File: src/rtl/dma_copy_engine.sv
// dma_copy_engine
//   Bus initiator that copies a block of words from a source word address to a
//   destination word address. Each word takes one read cycle and then one write
//   cycle. The engine asks the CPU-side arbiter for the bus with o_BusReq and
//   waits for i_BusGnt. Any cycle without grant pauses the engine in its
//   current state.
//
//   Optional feature (macro DMA_FILL_EN): adds i_Fill and i_Pattern. With the
//   latched fill bit set, the engine writes the latched pattern to every
//   destination word and never issues a read cycle.
//
// Ports
//   Clk        clock, rising edge
//   Reset      asynchronous, active-low reset
//   i_Start    start request, sampled only while idle
//   i_Src      source start word address
//   i_Dst      destination start word address
//   i_Count    number of words to copy (0 completes with no bus activity)
//   i_Fill     (DMA_FILL_EN) fill mode select, latched at start
//   i_Pattern  (DMA_FILL_EN) fill pattern, latched at start
//   o_Busy     high in every state except idle
//   o_Done     one-cycle completion pulse
//   o_BusReq   bus request to the arbiter
//   i_BusGnt   bus grant from the arbiter
//   o_A        bus word address
//   o_WE       bus write enable
//   o_D        bus write data
//   i_D        bus read data, combinational, valid in the same cycle as o_A
module dma_copy_engine #(
   parameter int unsigned CNT_W = 6
) (
   input  logic             Clk,
   input  logic             Reset,
   input  logic             i_Start,
   input  logic [31:0]      i_Src,
   input  logic [31:0]      i_Dst,
   input  logic [CNT_W-1:0] i_Count,
`ifdef DMA_FILL_EN
   input  logic             i_Fill,
   input  logic [31:0]      i_Pattern,
`endif
   output logic             o_Busy,
   output logic             o_Done,
   output logic             o_BusReq,
   input  logic             i_BusGnt,
   output logic [31:0]      o_A,
   output logic             o_WE,
   output logic [31:0]      o_D,
   input  logic [31:0]      i_D
);

   typedef enum logic [2:0] {
      S_IDLE,
      S_REQ,
      S_READ,
      S_WRITE,
      S_DONE
   } state_t;

   state_t           state, state_nxt;
   logic [31:0]      src_q, dst_q, data_q;
   logic [CNT_W-1:0] rem_q;
   logic             load, rd_cap, wr_adv;
   logic             fill_mode;
   logic [31:0]      wr_data;

`ifdef DMA_FILL_EN
   logic             fill_q;
   logic [31:0]      pat_q;

   always_ff @(posedge Clk or negedge Reset) begin
      if (!Reset) begin
         fill_q <= 1'b0;
         pat_q  <= '0;
      end else if (load) begin
         fill_q <= i_Fill;
         pat_q  <= i_Pattern;
      end
   end

   assign fill_mode = fill_q;
   assign wr_data   = fill_q ? pat_q : data_q;
`else
   assign fill_mode = 1'b0;
   assign wr_data   = data_q;
`endif

   always_ff @(posedge Clk or negedge Reset) begin
      if (!Reset) begin
         state  <= S_IDLE;
         src_q  <= '0;
         dst_q  <= '0;
         data_q <= '0;
         rem_q  <= '0;
      end else begin
         state <= state_nxt;
         if (load) begin
            src_q <= i_Src;
            dst_q <= i_Dst;
            rem_q <= i_Count;
         end
         if (rd_cap) begin
            data_q <= i_D;
            src_q  <= src_q + 32'd1;
         end
         if (wr_adv) begin
            dst_q <= dst_q + 32'd1;
            rem_q <= rem_q - CNT_W'(1);
         end
      end
   end

   // Bus outputs are decoded from state and registers; o_WE follows grant
   // directly so that a grant drop in WRITE never produces a write strobe.
   always_comb begin
      state_nxt = state;
      load      = 1'b0;
      rd_cap    = 1'b0;
      wr_adv    = 1'b0;
      o_BusReq  = 1'b0;
      o_Done    = 1'b0;
      o_A       = '0;
      o_WE      = 1'b0;
      o_D       = '0;
      unique case (state)
         S_IDLE: begin
            if (i_Start) begin
               if (i_Count != '0) begin
                  load      = 1'b1;
                  state_nxt = S_REQ;
               end else begin
                  state_nxt = S_DONE;
               end
            end
         end
         S_REQ: begin
            o_BusReq = 1'b1;
            if (i_BusGnt)
               state_nxt = fill_mode ? S_WRITE : S_READ;
         end
         S_READ: begin
            o_BusReq = 1'b1;
            o_A      = src_q;
            if (i_BusGnt) begin
               rd_cap    = 1'b1;
               state_nxt = S_WRITE;
            end
         end
         S_WRITE: begin
            o_BusReq = 1'b1;
            o_A      = dst_q;
            o_D      = wr_data;
            o_WE     = i_BusGnt;
            if (i_BusGnt) begin
               wr_adv = 1'b1;
               if (rem_q == CNT_W'(1))
                  state_nxt = S_DONE;
               else
                  state_nxt = fill_mode ? S_WRITE : S_READ;
            end
         end
         S_DONE: begin
            o_Done    = 1'b1;
            state_nxt = S_IDLE;
         end
         default: state_nxt = S_IDLE;
      endcase
   end

   assign o_Busy = (state != S_IDLE);

endmodule

File: config.mk
export PLATFORM = ihp-sg13g2
export DESIGN_NAME = dma_copy_engine
export DESIGN_NICKNAME = d
export VERILOG_FILES = /design/src/rtl/dma_copy_engine.sv
export SDC_FILE = /design/constraint.sdc
export NUM_CORES = 1
export LEC_CHECK = 0
export ABC_CLOCK_PERIOD_IN_PS = 1600
export BUFFER_PORTS_ARGS = -buffer_cell sg13g2_buf_1
export CORE_MARGIN = 25
export CORE_UTILIZATION = 55
export DETAILED_ROUTE_END_ITERATION = 12
export GPL_TIMING_DRIVEN = 0
export HOLD_SLACK_MARGIN = 0.15
export PLACE_DENSITY = 0.82
export SETUP_SLACK_MARGIN = 0.1
export SLEW_MARGIN = 20
export SYNTH_ARGS = -nofsm -noshare
export SYNTH_HDL_FRONTEND = slang
export SYNTH_SLANG_ARGS = --single-unit
File: constraint.sdc
create_clock -name Clk -period 1.6 [get_ports Clk]
set_clock_uncertainty 0.1 [all_clocks]
set_input_delay 0.16 -clock Clk [delete_from_list [all_inputs] [get_ports Clk]]
set_output_delay 0.16 -clock Clk [all_outputs]
set_load 0.01 [all_outputs]
File: ihp-sg13g2_excerpts/config.mk
# Excerpt of ihp-sg13g2/config.mk
# The design's config.mk overrides what is set with ?=.
export DONT_USE_CELLS += \
sg13g2_lgcp_1 \
sg13g2_sighold \
sg13g2_slgcp_1 \
sg13g2_dfrbp_2
export CORE_MARGIN ?= 17.5
export PLACE_DENSITY ?= 0.65
export MIN_ROUTING_LAYER    ?= Metal2
export MAX_ROUTING_LAYER    ?= Metal5
File: ihp-sg13g2_excerpts/tech.lef
# Excerpt of ihp-sg13g2/lef/sg13g2_tech.lef
LAYER Metal2
  TYPE ROUTING ;
  DIRECTION VERTICAL ;
  PITCH 0.48 ;
  WIDTH 0.20 ;
END Metal2
LAYER Metal3
  TYPE ROUTING ;
  DIRECTION HORIZONTAL ;
  PITCH 0.42 ;
  WIDTH 0.20 ;
END Metal3
LAYER Metal4
  TYPE ROUTING ;
  DIRECTION VERTICAL ;
  PITCH 0.48 ;
  WIDTH 0.20 ;
END Metal4
LAYER Metal5
  TYPE ROUTING ;
  DIRECTION HORIZONTAL ;
  PITCH 0.42 ;
  WIDTH 0.20 ;
END Metal5
# Excerpt of ihp-sg13g2/lef/sg13g2_stdcell.lef
SITE CoreSite
  CLASS CORE ;
  SIZE 0.48 BY 3.78 ;
END CoreSite
File: ihp-sg13g2_excerpts/setRC.tcl
# Excerpt of ihp-sg13g2/setRC.tcl
# kohm/um and pF/um, for estimates until the routed wires are extracted.
set_layer_rc -layer Metal2 -resistance 2.53519E-03 -capacitance 1.69121E-04
set_layer_rc -layer Metal3 -resistance 1.54329E-03 -capacitance 1.82832E-04
set_layer_rc -layer Metal4 -resistance 6.31424E-04 -capacitance 1.66454E-04
set_layer_rc -layer Metal5 -resistance 6.84051E-04 -capacitance 8.57431E-05
set_wire_rc -signal -resistance 2.07259E-03 -capacitance 1.73072E-04
set_wire_rc -clock -resistance 2.48603E-03 -capacitance 1.44812E-04
File: ihp-sg13g2_excerpts/cells.lib
/* Excerpt of the cell library that the flow read, with its values unchanged. It holds, for a
   selection of cell families, the type with the most total area after synthesis of the first run.
   Some cells of the worst setup path after layout of the first run are included. Some of that
   path's arcs have their delay table, in full. Other cells, attributes and tables are omitted. */
/* ihp-sg13g2/lib/sg13g2_stdcell_typ_1p20V_25C.lib */
library (sg13g2_stdcell_typ_1p20V_25C) {
  delay_model : table_lookup;
  capacitive_load_unit (1,pf);
  leakage_power_unit : "1pW";
  time_unit : "1ns";
  voltage_unit : "1V";
  input_threshold_pct_fall : 50;
  input_threshold_pct_rise : 50;
  nom_temperature : 25;
  nom_voltage : 1.2;
  output_threshold_pct_fall : 50;
  output_threshold_pct_rise : 50;
  slew_lower_threshold_pct_fall : 20;
  slew_lower_threshold_pct_rise : 20;
  slew_upper_threshold_pct_fall : 80;
  slew_upper_threshold_pct_rise : 80;
  operating_conditions (sg13g2_stdcell_typ_1p20V_25C) {
    process : 1;
    temperature : 25;
    voltage : 1.2;
  }
  lu_table_template (TIMING_DELAY_7x7ds1) {
    variable_1 : input_net_transition;
    variable_2 : total_output_net_capacitance;
  }
  cell (sg13g2_a22oi_1) {
    area : 10.8486;
    cell_leakage_power : 138.865;
    pin (Y) {
      direction : "output";
      function : "!((A1*A2)+(B1*B2))";
      max_capacitance : 0.3;
    }
    pin (A1) {
      direction : "input";
      capacitance : 0.00310361;
      rise_capacitance : 0.00308057;
      fall_capacitance : 0.00312665;
    }
    pin (A2) {
      direction : "input";
      capacitance : 0.00309569;
      rise_capacitance : 0.00314706;
      fall_capacitance : 0.00304433;
    }
    pin (B1) {
      direction : "input";
      capacitance : 0.00303787;
      rise_capacitance : 0.00317505;
      fall_capacitance : 0.0029007;
    }
    pin (B2) {
      direction : "input";
      capacitance : 0.00301539;
      rise_capacitance : 0.00307879;
      fall_capacitance : 0.002952;
    }
  }
  cell (sg13g2_buf_4) {
    area : 14.5152;
    pin (X) {
      direction : "output";
      function : "A";
      max_capacitance : 1.2;
      timing () {
        related_pin : "A";
        timing_sense : positive_unate;
        timing_type : combinational;
        cell_fall (TIMING_DELAY_7x7ds1) {
          index_1 ("0.0186, 0.0966, 0.174, 0.3294, 0.6408, 1.263, 2.5074");
          index_2 ("0.001, 0.0936, 0.156, 0.2592, 0.432, 0.72, 1.2");
          values ( \
            "0.0624446, 0.126646, 0.162059, 0.219971, 0.3164, 0.47678, 0.744084", \
            "0.0998451, 0.165055, 0.200625, 0.258456, 0.354944, 0.515315, 0.782426", \
            "0.124525, 0.191821, 0.227359, 0.285247, 0.381483, 0.541902, 0.809068", \
            "0.159644, 0.231784, 0.267445, 0.325087, 0.421314, 0.581694, 0.848629", \
            "0.206049, 0.287523, 0.324136, 0.381138, 0.476863, 0.636349, 0.903047", \
            "0.260422, 0.356317, 0.393672, 0.451581, 0.546171, 0.704788, 0.970741", \
            "0.316414, 0.433542, 0.476436, 0.536923, 0.632485, 0.792146, 1.05667" \
          );
        }
      }
    }
    pin (A) {
      direction : "input";
      capacitance : 0.00370215;
      rise_capacitance : 0.0038592;
      fall_capacitance : 0.00354511;
    }
  }
  cell (sg13g2_dfrbpq_1) {
    area : 48.9888;
    cell_leakage_power : 510.516;
    pin (Q) {
      direction : "output";
      function : "IQ";
      max_capacitance : 0.3;
      timing () {
        related_pin : "CLK";
        timing_sense : non_unate;
        timing_type : rising_edge;
        cell_fall (TIMING_DELAY_7x7ds1) {
          index_1 ("0.0186, 0.0966, 0.174, 0.3294, 0.6408, 1.263, 2.5074");
          index_2 ("0.001, 0.0234, 0.039, 0.0648, 0.108, 0.18, 0.3");
          values ( \
            "0.154285, 0.209118, 0.243731, 0.300859, 0.396453, 0.555453, 0.820278", \
            "0.191894, 0.246853, 0.281603, 0.338701, 0.434144, 0.593605, 0.857955", \
            "0.217177, 0.272107, 0.306819, 0.363899, 0.459339, 0.618299, 0.883161", \
            "0.253708, 0.308658, 0.343414, 0.400468, 0.495945, 0.654813, 0.919667", \
            "0.304544, 0.359502, 0.394272, 0.451322, 0.546755, 0.705678, 0.97054", \
            "0.373717, 0.428682, 0.463415, 0.520528, 0.615938, 0.774976, 1.03977", \
            "0.460282, 0.51517, 0.549932, 0.607023, 0.702482, 0.861511, 1.12629" \
          );
        }
      }
    }
    pin (CLK) {
      direction : "input";
      capacitance : 0.00276968;
      rise_capacitance : 0.00296935;
      fall_capacitance : 0.00253673;
    }
    pin (D) {
      direction : "input";
      capacitance : 0.00141962;
      rise_capacitance : 0.00140953;
      fall_capacitance : 0.00142972;
    }
    pin (RESET_B) {
      direction : "input";
      capacitance : 0.00508666;
      rise_capacitance : 0.00509659;
      fall_capacitance : 0.00507838;
    }
    ff (IQ,IQN) {
      clear : "RESET_B'";
      clocked_on : "CLK";
      next_state : "D";
    }
  }
  cell (sg13g2_mux2_1) {
    area : 18.144;
    cell_leakage_power : 246.339;
    pin (X) {
      direction : "output";
      function : "(!S*A0)+(S*A1)";
      max_capacitance : 0.3;
    }
    pin (A0) {
      direction : "input";
      capacitance : 0.00278055;
      rise_capacitance : 0.00282301;
      fall_capacitance : 0.00273808;
    }
    pin (A1) {
      direction : "input";
      capacitance : 0.00288461;
      rise_capacitance : 0.0029269;
      fall_capacitance : 0.00284232;
    }
    pin (S) {
      direction : "input";
      capacitance : 0.00505031;
      rise_capacitance : 0.00509659;
      fall_capacitance : 0.00500403;
    }
  }
  cell (sg13g2_nand3_1) {
    area : 9.072;
    cell_leakage_power : 87.1848;
    pin (Y) {
      direction : "output";
      function : "!(A*B*C)";
      max_capacitance : 0.3;
    }
    pin (A) {
      direction : "input";
      capacitance : 0.00287977;
      rise_capacitance : 0.00291574;
      fall_capacitance : 0.0028438;
    }
    pin (B) {
      direction : "input";
      capacitance : 0.00300949;
      rise_capacitance : 0.00311491;
      fall_capacitance : 0.00290407;
    }
    pin (C) {
      direction : "input";
      capacitance : 0.00297917;
      rise_capacitance : 0.00310025;
      fall_capacitance : 0.00285809;
    }
  }
}
Word-level counts from Yosys, hierarchy flattened
Index checks and enable logic that the tools add are counted.
Widths: inputs -> output; s select.
- output and inout bits: 68
- input bits: 106
- register bits: 105
- add/subtract/negate cells: 3
- muxes and demuxes: 24
- equality and inequality tests: 9
- reductions and logical operators: 7
- operator list (cell ; number):
    $mux 32 ; 5
    $add 32x1->32 const B ; 2
    $pmux 32 s2 ; 1
    $mux 3 ; 6
    $mux 6 ; 2
    $pmux 3 s4 ; 1
    $mux 1 ; 9
    $ne 2x2->1 const B ; 4
    $eq 3x2->1 const B ; 2
    $eq 6x1->1 const B ; 1
    $reduce_bool 6->1 ; 1
    $sub 6x1->6 const B ; 1
    $reduce_and 4->1 ; 1
    $reduce_bool 2->1 ; 2
    $eq 3x1->1 const B ; 1
    $eq 3x3->1 const B ; 1
    $logic_not 3->1 ; 1
    $reduce_bool 3->1 ; 1
    $reduce_or 3->1 ; 1

Depth between registers and ports, before layout
Gate-level depths: netlist of the first run.
- depth in word-level cells: 6
- mapped depth: 9

Worst setup path after synthesis of the first run
No wires, ideal clock.
- kind: register to register
- start point: reg dst_q[0]
- end point: reg dst_q[29]
- period minus slack after synthesis: 1.454 ns
- buffers on the path: 1
- setup time: 0.126 ns
- path slack: 0.146 ns
- stages on the path, launching flop included: 7
- arrival: 1.229 ns
- path through: dfrbpq_1 buf_16 nand3_1 nor4_2 nand4_1 nor4_1 o21ai_1
- cells in the longest elaborated chain, start to end: 2
- ends and longest elaborated chain (element ; RTL line ; source):
    start, declared ; 61 ; logic [31:0] src_q, dst_q, data_q;
    start signal, assigned ; 99 ; dst_q <= i_Dst;
    start signal, assigned ; 107 ; dst_q <= dst_q + 32'd1;
    $add 32x1->32 ; 107 ;
    $mux 32 ; 106 ; if (wr_adv) begin
Every way passes these cells.
A chain may end at the register's enable or synchronous reset.

Final worst setup path of the first run
- start point: reg state[0]
- end point: reg src_q[2]
- cells in the longest elaborated chain, start to end: 3
- elaborated cells on any way between the ends: 6
- those cells by class: eq/ne (1); mux (3); reduce/logical (2)
- ends and longest elaborated chain (element ; RTL line ; source):
    start, declared ; 60 ; state_t state, state_nxt;
    start signal, assigned ; 96 ; state <= state_nxt;
    $eq 3x2->1 or $logic_not 3->1 (tied branches) ; 125 ; unique case (state)
    $mux 1 ; 125 ;
    $mux 32 or $reduce_bool 2->1 (tied branches) ; -- ;
    end signal, assigned ; 98 ; src_q <= i_Src;
    end signal, assigned ; 104 ; src_q <= src_q + 32'd1;
    end, declared ; 61 ;
Several ways; a longest one is shown, not always the timed one.

The excerpt's cells in the synthesized netlist of the first run
- instances and area (library cell ; number ; area (um2)):
    dfrbpq_1 ; 105 ; 5143.8
    a22oi_1 ; 62 ; 672.6
    mux2_1 ; 37 ; 671.3
    nand3_1 ; 67 ; 607.8
    types not in the excerpt (27) ; 510 ; 4472.5
    all cells ; 781 ; 11568.1

Slew, load and delay along the final worst setup path of the first run
Extracted parasitics: loads include the wires, and delays are computed at the effective capacitance, not at the whole load.
- kind: register to register
- clock arrival at the launching flip-flop: 0.3052 ns
- arcs (library cell ; pins ; edge in and out ; input wire delay (ns) ; slew at the input (ns) ; fanout ; output load (pF) ; cell delay (ns)):
    dfrbpq_1 ; CLK to Q ; rise to fall ; 0.0000 ; 0.0314 ; 1 ; 0.0070 ; 0.1750
    buf_2 ; A to X ; fall to fall ; 0.0001 ; 0.0306 ; 2 ; 0.0192 ; 0.0909
    buf_8 ; A to X ; fall to fall ; 0.0005 ; 0.0415 ; 3 ; 0.0151 ; 0.0789
    buf_4 ; A to X ; fall to fall ; 0.0002 ; 0.0219 ; 2 ; 0.0248 ; 0.0804
    buf_8 ; A to X ; fall to fall ; 0.0005 ; 0.0326 ; 2 ; 0.0131 ; 0.0740
    buf_2 ; A to X ; fall to fall ; 0.0002 ; 0.0209 ; 2 ; 0.0102 ; 0.0745
    or2_1 ; B to X ; fall to fall ; 0.0001 ; 0.0282 ; 3 ; 0.0195 ; 0.1435
    nor2_2 ; B to Y ; fall to rise ; 0.0000 ; 0.0766 ; 3 ; 0.0162 ; 0.0994
    buf_2 ; A to X ; rise to rise ; 0.0003 ; 0.0916 ; 2 ; 0.0198 ; 0.1202
    buf_1 ; A to X ; rise to rise ; 0.0003 ; 0.0522 ; 1 ; 0.0050 ; 0.0759
    buf_1 ; A to X ; rise to rise ; 0.0000 ; 0.0310 ; 1 ; 0.0042 ; 0.0644
    buf_1 ; A to X ; rise to rise ; 0.0000 ; 0.0271 ; 1 ; 0.0067 ; 0.0699
    buf_1 ; A to X ; rise to rise ; 0.0001 ; 0.0362 ; 1 ; 0.0029 ; 0.0629
    buf_1 ; A to X ; rise to rise ; 0.0000 ; 0.0227 ; 1 ; 0.0120 ; 0.0836
    nor2_1 ; B to Y ; rise to fall ; 0.0003 ; 0.0570 ; 1 ; 0.0083 ; 0.0532
    or2_1 ; B to X ; fall to fall ; 0.0001 ; 0.0386 ; 1 ; 0.0059 ; 0.1084
    a22oi_1 ; A1 to Y ; fall to rise ; 0.0001 ; 0.0356 ; 1 ; 0.0106 ; 0.1172
- arrival: 1.8807 ns
- required time: 1.6666 ns
- path slack: -0.2141 ns

==> flow_metrics.tcl, run 1 <==
set metrics [dict create \
    status "finished, violations left" \
    violations "max-fanout violations, negative setup slack" \
    synth_area_sq_um 11600 \
    timing.final.ws_setup_ps -214 \
    wl_metal2_microns 22300 \
    drc_errors 0 \
    relSlewSlack_pct 85.5 \
    power_switching_w 0.00352 \
    vias_per_cell 7.65 \
    pin_count 174 \
    hold_class "reg -> reg" \
    cts_tree "done" \
    nWellTaps 0 \
    swShare_pct 30.6 \
    globalplace.congestion 0.565 \
    cpMostUsedCell "buf_1" \
    internal_power_w 0.00797 \
    drtIter0Drc 1452 \
    max_stage_delay_ps 180 \
    clk_pin_slew_ps 30 \
    arrival_ps 1880 \
    yosysWarnings 1 \
    ir_drop_mv 17.8 \
    antenna_found_initial 0 \
    utilization_pct 93.7 \
    syn2layout_area_growth_pct 63.7 \
    io_buffers 173 \
    p_per_area_nw_per_um2 606 \
    layout_min_cycle_time_ps 1810 \
    dieArea_sq_um 38000 \
    core_sq_um 20200 \
    power.total_w 0.0115 \
    ys_types 31 \
    dr_wl_metal3_microns 20400 \
    core.rowCount 37 \
    p_seq_share_pct 46.0 \
    die-width_microns 195 \
    fillerInstances 331 \
    dp_worst_setup_slack_ps -449 \
    clockBufferDepth 2 \
    worstSetupEndpointType "register" \
    critPathTopFamily "buffers and inverters" \
    clock-root-buffer "buf_8" \
    htree_levels 4 \
    dp_hpwl_microns 26700 \
    syn_inst 781 \
    crit_path_max_fanout 3 \
    dr_wl_metal4_microns 9550 \
    path_buf_inv 11 \
    grt_max_degree 17 \
    crit_chain "buf_2 > buf_8 > buf_4 > buf_8 > buf_2 > or2_1 > nor2_2 > buf_2 > buf_1 > buf_1 > buf_1 > buf_1 > buf_1 > nor2_1 > or2_1 > a22oi_1" \
    ant_nets 0 \
    drv_fanout 1 \
    cts_buffers 17 \
    setup_viol 132 \
    overflow 0 \
    totalWireLength_microns 52800 \
    synth_nets 887 \
    hold_viol 0 \
    vias 9665 \
    start_kind "register" \
    ys_seq_area_share_pct 44.5 \
    synth_flop_cell "dfrbpq_1" \
    worstMarginPinSlew_ps 364 \
    cpMaxStageDelayCell "dfrbpq_1" \
    initial_core_util_pct 57.3 \
    slew_viol_final 0 \
    required_ps 1670 \
    insertion_delay_ps 310 \
    finalInstanceArea_sq_um 18900 \
    grt_use_total_pct 13.7 \
    max_freq_mhz 551 \
    first_pass_iters 5 \
    ys_seq_elements 105 \
    syn_avg_cell_area_sq_um 14.8 \
    p_comb_share_pct 32.8 \
    grt_setup_unrepaired "yes" \
    power.clock.fraction_pct 21.2 \
    cap_violations 0 \
    leakage_nw 350 \
    grt_pass1_vias 7703 \
    fin_setup_tns_ps -11010 \
    cts_sinks 105 \
    highest_layer "Metal5" \
    drive_gt1_share_pct 22.6 \
    dieHeight_microns 195 \
    crit_type "reg -> reg" \
    placed_area_sq_um 13300 \
    grt_pass1_wl_microns 59800 \
    diodes 0 \
    avgRoutedWirePerCell_microns 41.8 \
    nets 1364 \
    finalCritPeriodShare_pct 113 \
]
## logic make-up (layout without fill, tap and decap cells)
group,count (synthesis),count (layout),synth area share [%]
AOI/OAI and AO/OA,168,168,15.1
xor gates and xnor gates,1,1,0.125
buffers and inverters,143,625,8.42
DFF,105,105,44.5
muxes,37,37,5.80
and+or+nand+nor,327,327,26.1
## power groups by stage
stage | clock, W | sequential [W] | combinational, W
final | 0.00244 | 0.00529 | 0.00376
after global routing | 0.00253 | 0.00530 | 0.00393
after CTS | 0.00232 | 0.00509 | 0.00292
after detailed placement | 0 | 0.00511 | 0.00227
after global placement | 0 | 0.00511 | 0.00215
after floorplan | 0 | 0.00492 | 0.00146
## repair_timing
| item | in CTS | in global routing |
|---|---|---|
| setup buffers | 47 | 68 |
| hold buffers | 106 | 0 |
| hold endpoints to repair | 107 | 0 |
| setup endpoints to repair | 168 | 161 |
| resized for setup | 219 | 163 |
| pin swaps | 20 | 56 |
## flip-flops by register name (all words and copies together) (netlist names)
register  flops
data_q       32
dst_q        32
src_q        32
rem_q         6
state         3
## through the flow
stage / instances / hold WS, ps
6_report: 1263 / 228
5_1_grt: 1263 / 225
3_3_place_gp: 954 / 198
3_5_place_dp: 1019 / 205
4_1_cts: 1196 / 152
2_1_floorplan: 781 / 157
## synthesized netlist by cell type (all sizes together), types with 8 or more instances
| cell | instances | area (sq um) |
|---|---|---|
| o21ai | 48 | 435 |
| nand3 | 67 | 608 |
| dfrbpq | 105 | 5140 |
| nand4 | 30 | 327 |
| a22oi | 62 | 673 |
| nor2 | 47 | 341 |
| nor4 | 16 | 207 |
| mux2 | 37 | 671 |
| a221oi | 15 | 218 |
| or2 | 8 | 72.6 |
| and3 | 11 | 140 |
| nor3 | 19 | 180 |
| inv | 75 | 408 |
| and2 | 46 | 417 |
| nand2 | 55 | 399 |
| a21oi | 36 | 327 |
| buf | 68 | 566 |
## layout make-up
class                           count  area (sq um)  share of cell area, %
Inverter                           75           417                   2.20
Clock buffer                       17           749                   3.96
Sequential cell                   105          5170                   27.3
Timing Repair Buffer              459          5740                   30.3
Buffer                             67          1160                   6.12
Multi-Input combinational cell    533          5680                   30.0
Clock inverter                      7          38.1                  0.201
## layout by cell type, fill, tap and decap left out, types with 6 or more instances in the layout
cell type and count:
a22oi_1 62, nor3_2 8, nor4_2 9, dfrbpq_1 93, dlygate4sd3_1 106, buf_4 22
inv_1 79, mux2_1 37, buf_8 50, a221oi_1 15, nor3_1 11, o21ai_1 48
a21o_1 7, nor2_1 39, and3_1 8, a21oi_2 10, buf_2 112, nor4_1 7
nand2_2 6, dfrbpq_2 12, nand2b_1 7, buf_1 212, and2_1 46, nor2_2 8
a21oi_1 26, or3_1 7, nand3_1 67, or2_1 8, nand4_1 30, buf_16 41
nand2_1 49
## layer usage
metal | up-vias | global-route usage, %
Metal5 | - | 0
Metal1 | 3804 | -
Metal3 | 1263 | 20.1
Metal4 | 86 | 1.28
Metal2 | 4512 | 35.4
## worst paths after layout
check | from | end | slack, ps | cells past startpoint
min in group asynchronous | Reset | state[2]$_DFFE_PN0P_ | 470 | 3
worst min register to register | data_q[27]$_DFFE_PN0P_ | data_q[27]$_DFFE_PN0P_ | 230 | 1
worst max-delay path | state[0]$_DFFE_PN0P_ | src_q[2]$_DFFE_PN0P_ | -210 | 16
max in group asynchronous | Reset | data_q[13]$_DFFE_PN0P_ | 170 | 6
worst max register to register | state[0]$_DFFE_PN0P_ | src_q[2]$_DFFE_PN0P_ | -210 | 16
worst min-delay path | data_q[27]$_DFFE_PN0P_ | data_q[27]$_DFFE_PN0P_ | 230 | 1
Note: power is estimated with default switching activity, not from simulation.
==> inputs of run 2 (changes only) <==
--- a/config.mk
+++ b/config.mk
@@ -7,12 +7,14 @@
 export LEC_CHECK = 0
 export ABC_CLOCK_PERIOD_IN_PS = 1600
 export BUFFER_PORTS_ARGS = -buffer_cell sg13g2_buf_1
+export CAP_MARGIN = 20
 export CORE_MARGIN = 25
 export CORE_UTILIZATION = 55
 export DETAILED_ROUTE_END_ITERATION = 12
 export GPL_TIMING_DRIVEN = 0
 export HOLD_SLACK_MARGIN = 0.15
 export PLACE_DENSITY = 0.82
+export RECOVER_POWER = 25
 export SETUP_SLACK_MARGIN = 0.1
 export SLEW_MARGIN = 20
 export SYNTH_ARGS = -nofsm -noshare
==> flow_metrics.tcl, run 2 (synthesized netlist as in run 1, its figures left out) <==
set metrics [dict create \
    min_path_cells 1 \
    dieHeight_microns 195 \
    placed_area_sq_um 13300 \
    ant_nets 0 \
    drive_gt1_share_pct 22.5 \
    multi_input_area_sq_um 5680 \
    drc_errors 0 \
    clock-root-buffer "buf_8" \
    insertion_delay_ps 310 \
    max_freq_mhz 551 \
    cts_tree "done" \
    vias 9705 \
    required_ps 1660 \
    drv_fanout 1 \
    reg.largest.list "data_q: 32 flops, dst_q: 32 flops, src_q: 32 flops" \
    status "finished, violations left" \
    cpMostUsedCell "buf_1" \
    crit_cells 16 \
    grt_use_total_pct 13.7 \
    hold_viol 0 \
    globalplace.congestion 0.565 \
    setup_viol 130 \
    crit_chain "buf_2 > buf_8 > buf_4 > buf_8 > buf_2 > or2_1 > nor2_2 > buf_2 > buf_1 > buf_1 > buf_1 > buf_1 > buf_1 > nor2_1 > or2_1 > a22oi_1" \
    io_buffers 173 \
    path_buf_inv 11 \
    clockBufferDepth 2 \
    dp_worst_setup_slack_ps -449 \
    use_metal2_pct 35.4 \
    antenna_found_initial 0 \
    overflow 0 \
    mostFrequentLayoutCell "buf_1" \
    busiest_layer "Metal2" \
    initial_core_util_pct 57.3 \
    vias_per_cell 7.68 \
    core.rowCount 37 \
    drtIter0Drc 1476 \
    max_stage_delay_ps 170 \
    finalCritPeriodShare_pct 113 \
    slew_viol_final 0 \
    grt_pass1_vias 7703 \
    fillerInstances 332 \
    worstMarginPinSlew_ps 352 \
    cts_sinks 105 \
    worstSetupEndpointType "register" \
    dr_wl_metal4_microns 9720 \
    ir_drop_mv 17.7 \
    grt_max_degree 17 \
    violations "max-fanout violations, negative setup slack" \
    first_pass_iters 5 \
    clk_pin_slew_ps 30 \
    finalInstanceArea_sq_um 18900 \
    use_metal4_pct 1.28 \
    die-width_microns 195 \
    dp_hpwl_microns 26700 \
    cap_violations 0 \
    cts_buffers 17 \
    nWellTaps 0 \
    core_sq_um 20200 \
    seqCellArea_sq_um 5170 \
    grt_setup_unrepaired "yes" \
    cpMaxStageDelayCell "dfrbpq_1" \
    relSlewSlack_pct 86.0 \
    diodes 0 \
    nets 1364 \
    leakage_nw 350 \
    htree_levels 4 \
    dieArea_sq_um 38000 \
    grt_use_metal3_pct 20.1 \
    avgRoutedWirePerCell_microns 41.8 \
    wl_metal2_microns 22200 \
    reg2reg_depth 16 \
    crit_type "reg -> reg" \
    totalWireLength_microns 52800 \
    pin_count 174 \
    p_per_area_nw_per_um2 606 \
    final_cell_mix "buf_1 (213), buf_2 (111), dlygate4sd3_1 (106)" \
    crit_path_max_fanout 3 \
    dr_wl_metal3_microns 20200 \
    syn2layout_area_growth_pct 63.7 \
    timing.final.ws_setup_ps -214 \
    start_kind "register" \
    critPathTopFamily "buffers and inverters" \
    arrival_ps 1880 \
    layout_min_cycle_time_ps 1810 \
    grt_pass1_wl_microns 59800 \
    hold_class "reg -> reg" \
]
-- run 2: final timing paths --
path | start | to | slack [ps]
worst max-delay path | state[0]$_DFFE_PN0P_ | src_q[2]$_DFFE_PN0P_ | -210
worst min-delay path | data_q[24]$_DFFE_PN0P_ | data_q[24]$_DFFE_PN0P_ | 230
worst max register to register | state[0]$_DFFE_PN0P_ | src_q[2]$_DFFE_PN0P_ | -210
worst min register to register | data_q[24]$_DFFE_PN0P_ | data_q[24]$_DFFE_PN0P_ | 230
max in group asynchronous | Reset | data_q[13]$_DFFE_PN0P_ | 170
min in group asynchronous | Reset | state[2]$_DFFE_PN0P_ | 470
-- run 2: cell type report --
class	count	share of cell area, %
buffer	67	6.12
inverter	75	2.20
clock inverter	7	0.201
clock buffer	17	3.96
multi-input combinational	533	30.0
sequential	105	27.3
timing repair buffer	459	30.3
-- run 2: power breakdown --
group / switching [W] / total (W) / internal (W)
sequential: 0.000672 / 0.00528 / 0.00461
combinational: 0.00192 / 0.00376 / 0.00184
clock: 0.000918 / 0.00243 / 0.00151
total: 0.00351 / 0.0115 / 0.00796
-- run 2: timing repair --
| action | CTS | global route |
|---|---|---|
| hold buffers | 106 | 0 |
| gates resized for setup | 219 | 163 |
| setup endpoints to repair | 168 | 161 |
| cloned | 0 | 0 |
| hold endpoints to repair | 107 | 0 |
| setup buffers | 47 | 68 |
| pin swaps | 20 | 56 |
-- run 2: layer usage --
metal,share of wire [%],up-vias
Metal2,42,4491
Metal5,1.3,-
Metal1,-,3809
Metal3,38,1302
Metal4,18,103
-- run 2: per-stage QoR --
stage | instances | setup TNS [ps] | util [%] | hold slack [ps] | total power [W]
after floorplan | 781 | 0 | - | 157 | 0.00639
after global placement | 954 | -163940 | 63.5 | 198 | 0.00726
after detailed placement | 1019 | -47030 | 65.8 | 205 | 0.00738
after CTS | 1196 | -994 | 84.9 | 152 | 0.0103
after global routing | 1263 | -20910 | 93.7 | 225 | 0.0118
final | 1263 | -10530 | 93.7 | 229 | 0.0115
==> inputs of run 3 (changes only) <==
==> constraint.sdc (replaced) <==
create_clock -name Clk -period 1.6 [get_ports Clk]
set_clock_uncertainty 0.1 [all_clocks]
set_input_delay 0.24 -clock Clk [delete_from_list [all_inputs] [get_ports Clk]]
set_output_delay 0.24 -clock Clk [all_outputs]
set_load 0.01 [all_outputs]
==> flow_metrics.tcl, run 3 (synthesized netlist as in run 1, its figures left out) <==
set metrics [dict create \
    status "finished, violations left" \
    violations "max-fanout violations, negative setup slack" \
    core_sq_um 20200 \
    initial_core_util_pct 57.3 \
    arrival_ps 1910 \
    htree_levels 4 \
    drv_fanout 1 \
    reg2reg_depth 16 \
    relSlewSlack_pct 83.2 \
    vias_per_cell 7.87 \
    start_kind "register" \
    dp_hpwl_microns 26700 \
    grt_pass1_vias 7865 \
    cp-startpoint "state[0]$_DFFE_PN0P_" \
    crit_path_max_fanout 8 \
    totalWireLength_microns 54700 \
    cap_violations 0 \
    nWellTaps 0 \
    overflow 0 \
    finalCritPeriodShare_pct 115 \
    die-width_microns 195 \
    grt_max_degree 17 \
    timing.final.ws_setup_ps -239 \
    required_ps 1680 \
    pin_count 174 \
    min_from "i_Count[1]" \
    slew_viol_final 0 \
    crit_type "reg -> reg" \
    dieArea_sq_um 38000 \
    io_buffers 173 \
    hold_viol 0 \
    globalplace.congestion 0.565 \
    r2r_slack_ps -240 \
    min_to "state[2]$_DFFE_PN0P_" \
    reg.largest.list "data_q: 32 flops, dst_q: 32 flops, src_q: 32 flops" \
    setup_viol 106 \
    core.rowCount 37 \
    reg2reg_from "state[0]$_DFFE_PN0P_" \
    dieHeight_microns 195 \
    insertion_delay_ps 310 \
    leakage_nw 342 \
    worst_hold_slack_ps 212 \
    min_path_cells 5 \
    drtIter0Drc 1845 \
    mostFrequentLayoutCell "buf_1" \
    final_cell_mix "buf_1 (194), dlygate4sd3_1 (104), buf_2 (99)" \
    syn2layout_area_growth_pct 66.5 \
    cts_sinks 105 \
    antenna_found_initial 0 \
    worstMarginPinSlew_ps 421 \
    clockBufferDepth 2 \
    worstSetupEndpointType "register" \
    clk_pin_slew_ps 30 \
    grt_use_total_pct 14.0 \
    cts_tree "done" \
    diodes 0 \
    grt_setup_unrepaired "yes" \
    ant_nets 0 \
    hold_class "in -> reg" \
    vias 9767 \
    drc_errors 0 \
    rr_endpoint "dst_q[1]$_DFFE_PN0P_" \
    max_freq_mhz 544 \
    cts_buffers 17 \
    clock-root-buffer "buf_8" \
    ir_drop_mv 22.0 \
    utilization_pct 95.3 \
    layout_min_cycle_time_ps 1840 \
    grt_pass1_wl_microns 61200 \
    avgRoutedWirePerCell_microns 44.0 \
    first_pass_iters 8 \
    drive_gt1_share_pct 24.1 \
    p_per_area_nw_per_um2 599 \
    nets 1342 \
]
==> run 3: changes by cell type in the layout (fill, tap and decap cells not counted), moves of 6 or more <==
cell | previous run | this run
buf_2 | 111 | 99
buf_16 | 41 | 48
nand2_1 | 49 | 43
a21oi_1 | 26 | 19
buf_8 | 50 | 65
buf_4 | 22 | 11
a21oi_2 | 10 | 17
buf_1 | 213 | 194
nand2_2 | 6 | 12
==> run 3: what timing repair did <==
| action | in CTS | in global routing |
|---|---|---|
| endpoints found under the hold margin | 105 | 0 |
| hold buffers | 104 | 0 |
| pin swaps | 35 | 63 |
| resized for setup | 279 | 150 |
| setup buffers | 54 | 40 |
| setup endpoints to repair | 168 | 157 |
==> run 3: how the worst max path moves through the flow <==
stage                             to  slack (ps)  depth (start not counted)
6_report        dst_q[1]$_DFFE_PN0P_        -240                         16
5_1_grt                      o_A[11]        -290                         11
4_1_cts                      o_A[18]        -120                         11
3_5_place_dp   dst_q[29]$_DFFE_PN0P_        -530                          8
3_3_place_gp   src_q[14]$_DFFE_PN0P_       -1540                          1
2_1_floorplan  dst_q[29]$_DFFE_PN0P_         150                          6
==> run 3: per-stage QoR <==
stage                     worst slack, ps  std cells  TNS [ps]  area, sq um  power (W)
final                                -239       1241    -16120        19300     0.0115
after global routing                 -287       1241    -22010        19300     0.0118
after CTS                            -121       1201     -4450        17600     0.0104
after detailed placement             -529       1019    -54020        13300    0.00738
after global placement              -1540        954   -182530        12800    0.00726
after floorplan                       146        781         0        11600    0.00639
==> run 3: final cells by class <==
type,instances,area (sq um)
multi-input cells,533,5770
clock inverters,7,38.1
inverters,75,423
repair buffers,436,5910
plain buffers,68,1220
fillers,311,947
flip-flops and latches,105,5160
clock buffers,17,749
==> run 3: metal layers <==
layer	GRT usage (%)	wire, microns
Metal5	0	579
Metal4	1.40	11300
Metal2	36.3	22500
Metal3	20.3	20300
==> run 3: report_power, final <==
group	internal (W)	total, W	switching [W]
logic	0.00189	0.00382	0.00193
clock network	0.00151	0.00242	0.000910
registers	0.00460	0.00530	0.000695
==> run 3: worst max-delay path, stage by stage, from the launching register on <==
cell,delay (ps)
dfrbpq_1,180
buf_2,90
buf_8,80
nor2b_2,120
buf_1,90
buf_1,80
buf_2,90
nand2_2,70
buf_1,80
buf_2,90
buf_8,80
o21ai_1,60
buf_2,150
buf_8,100
buf_16,80
o21ai_1,80
a21oi_1,90
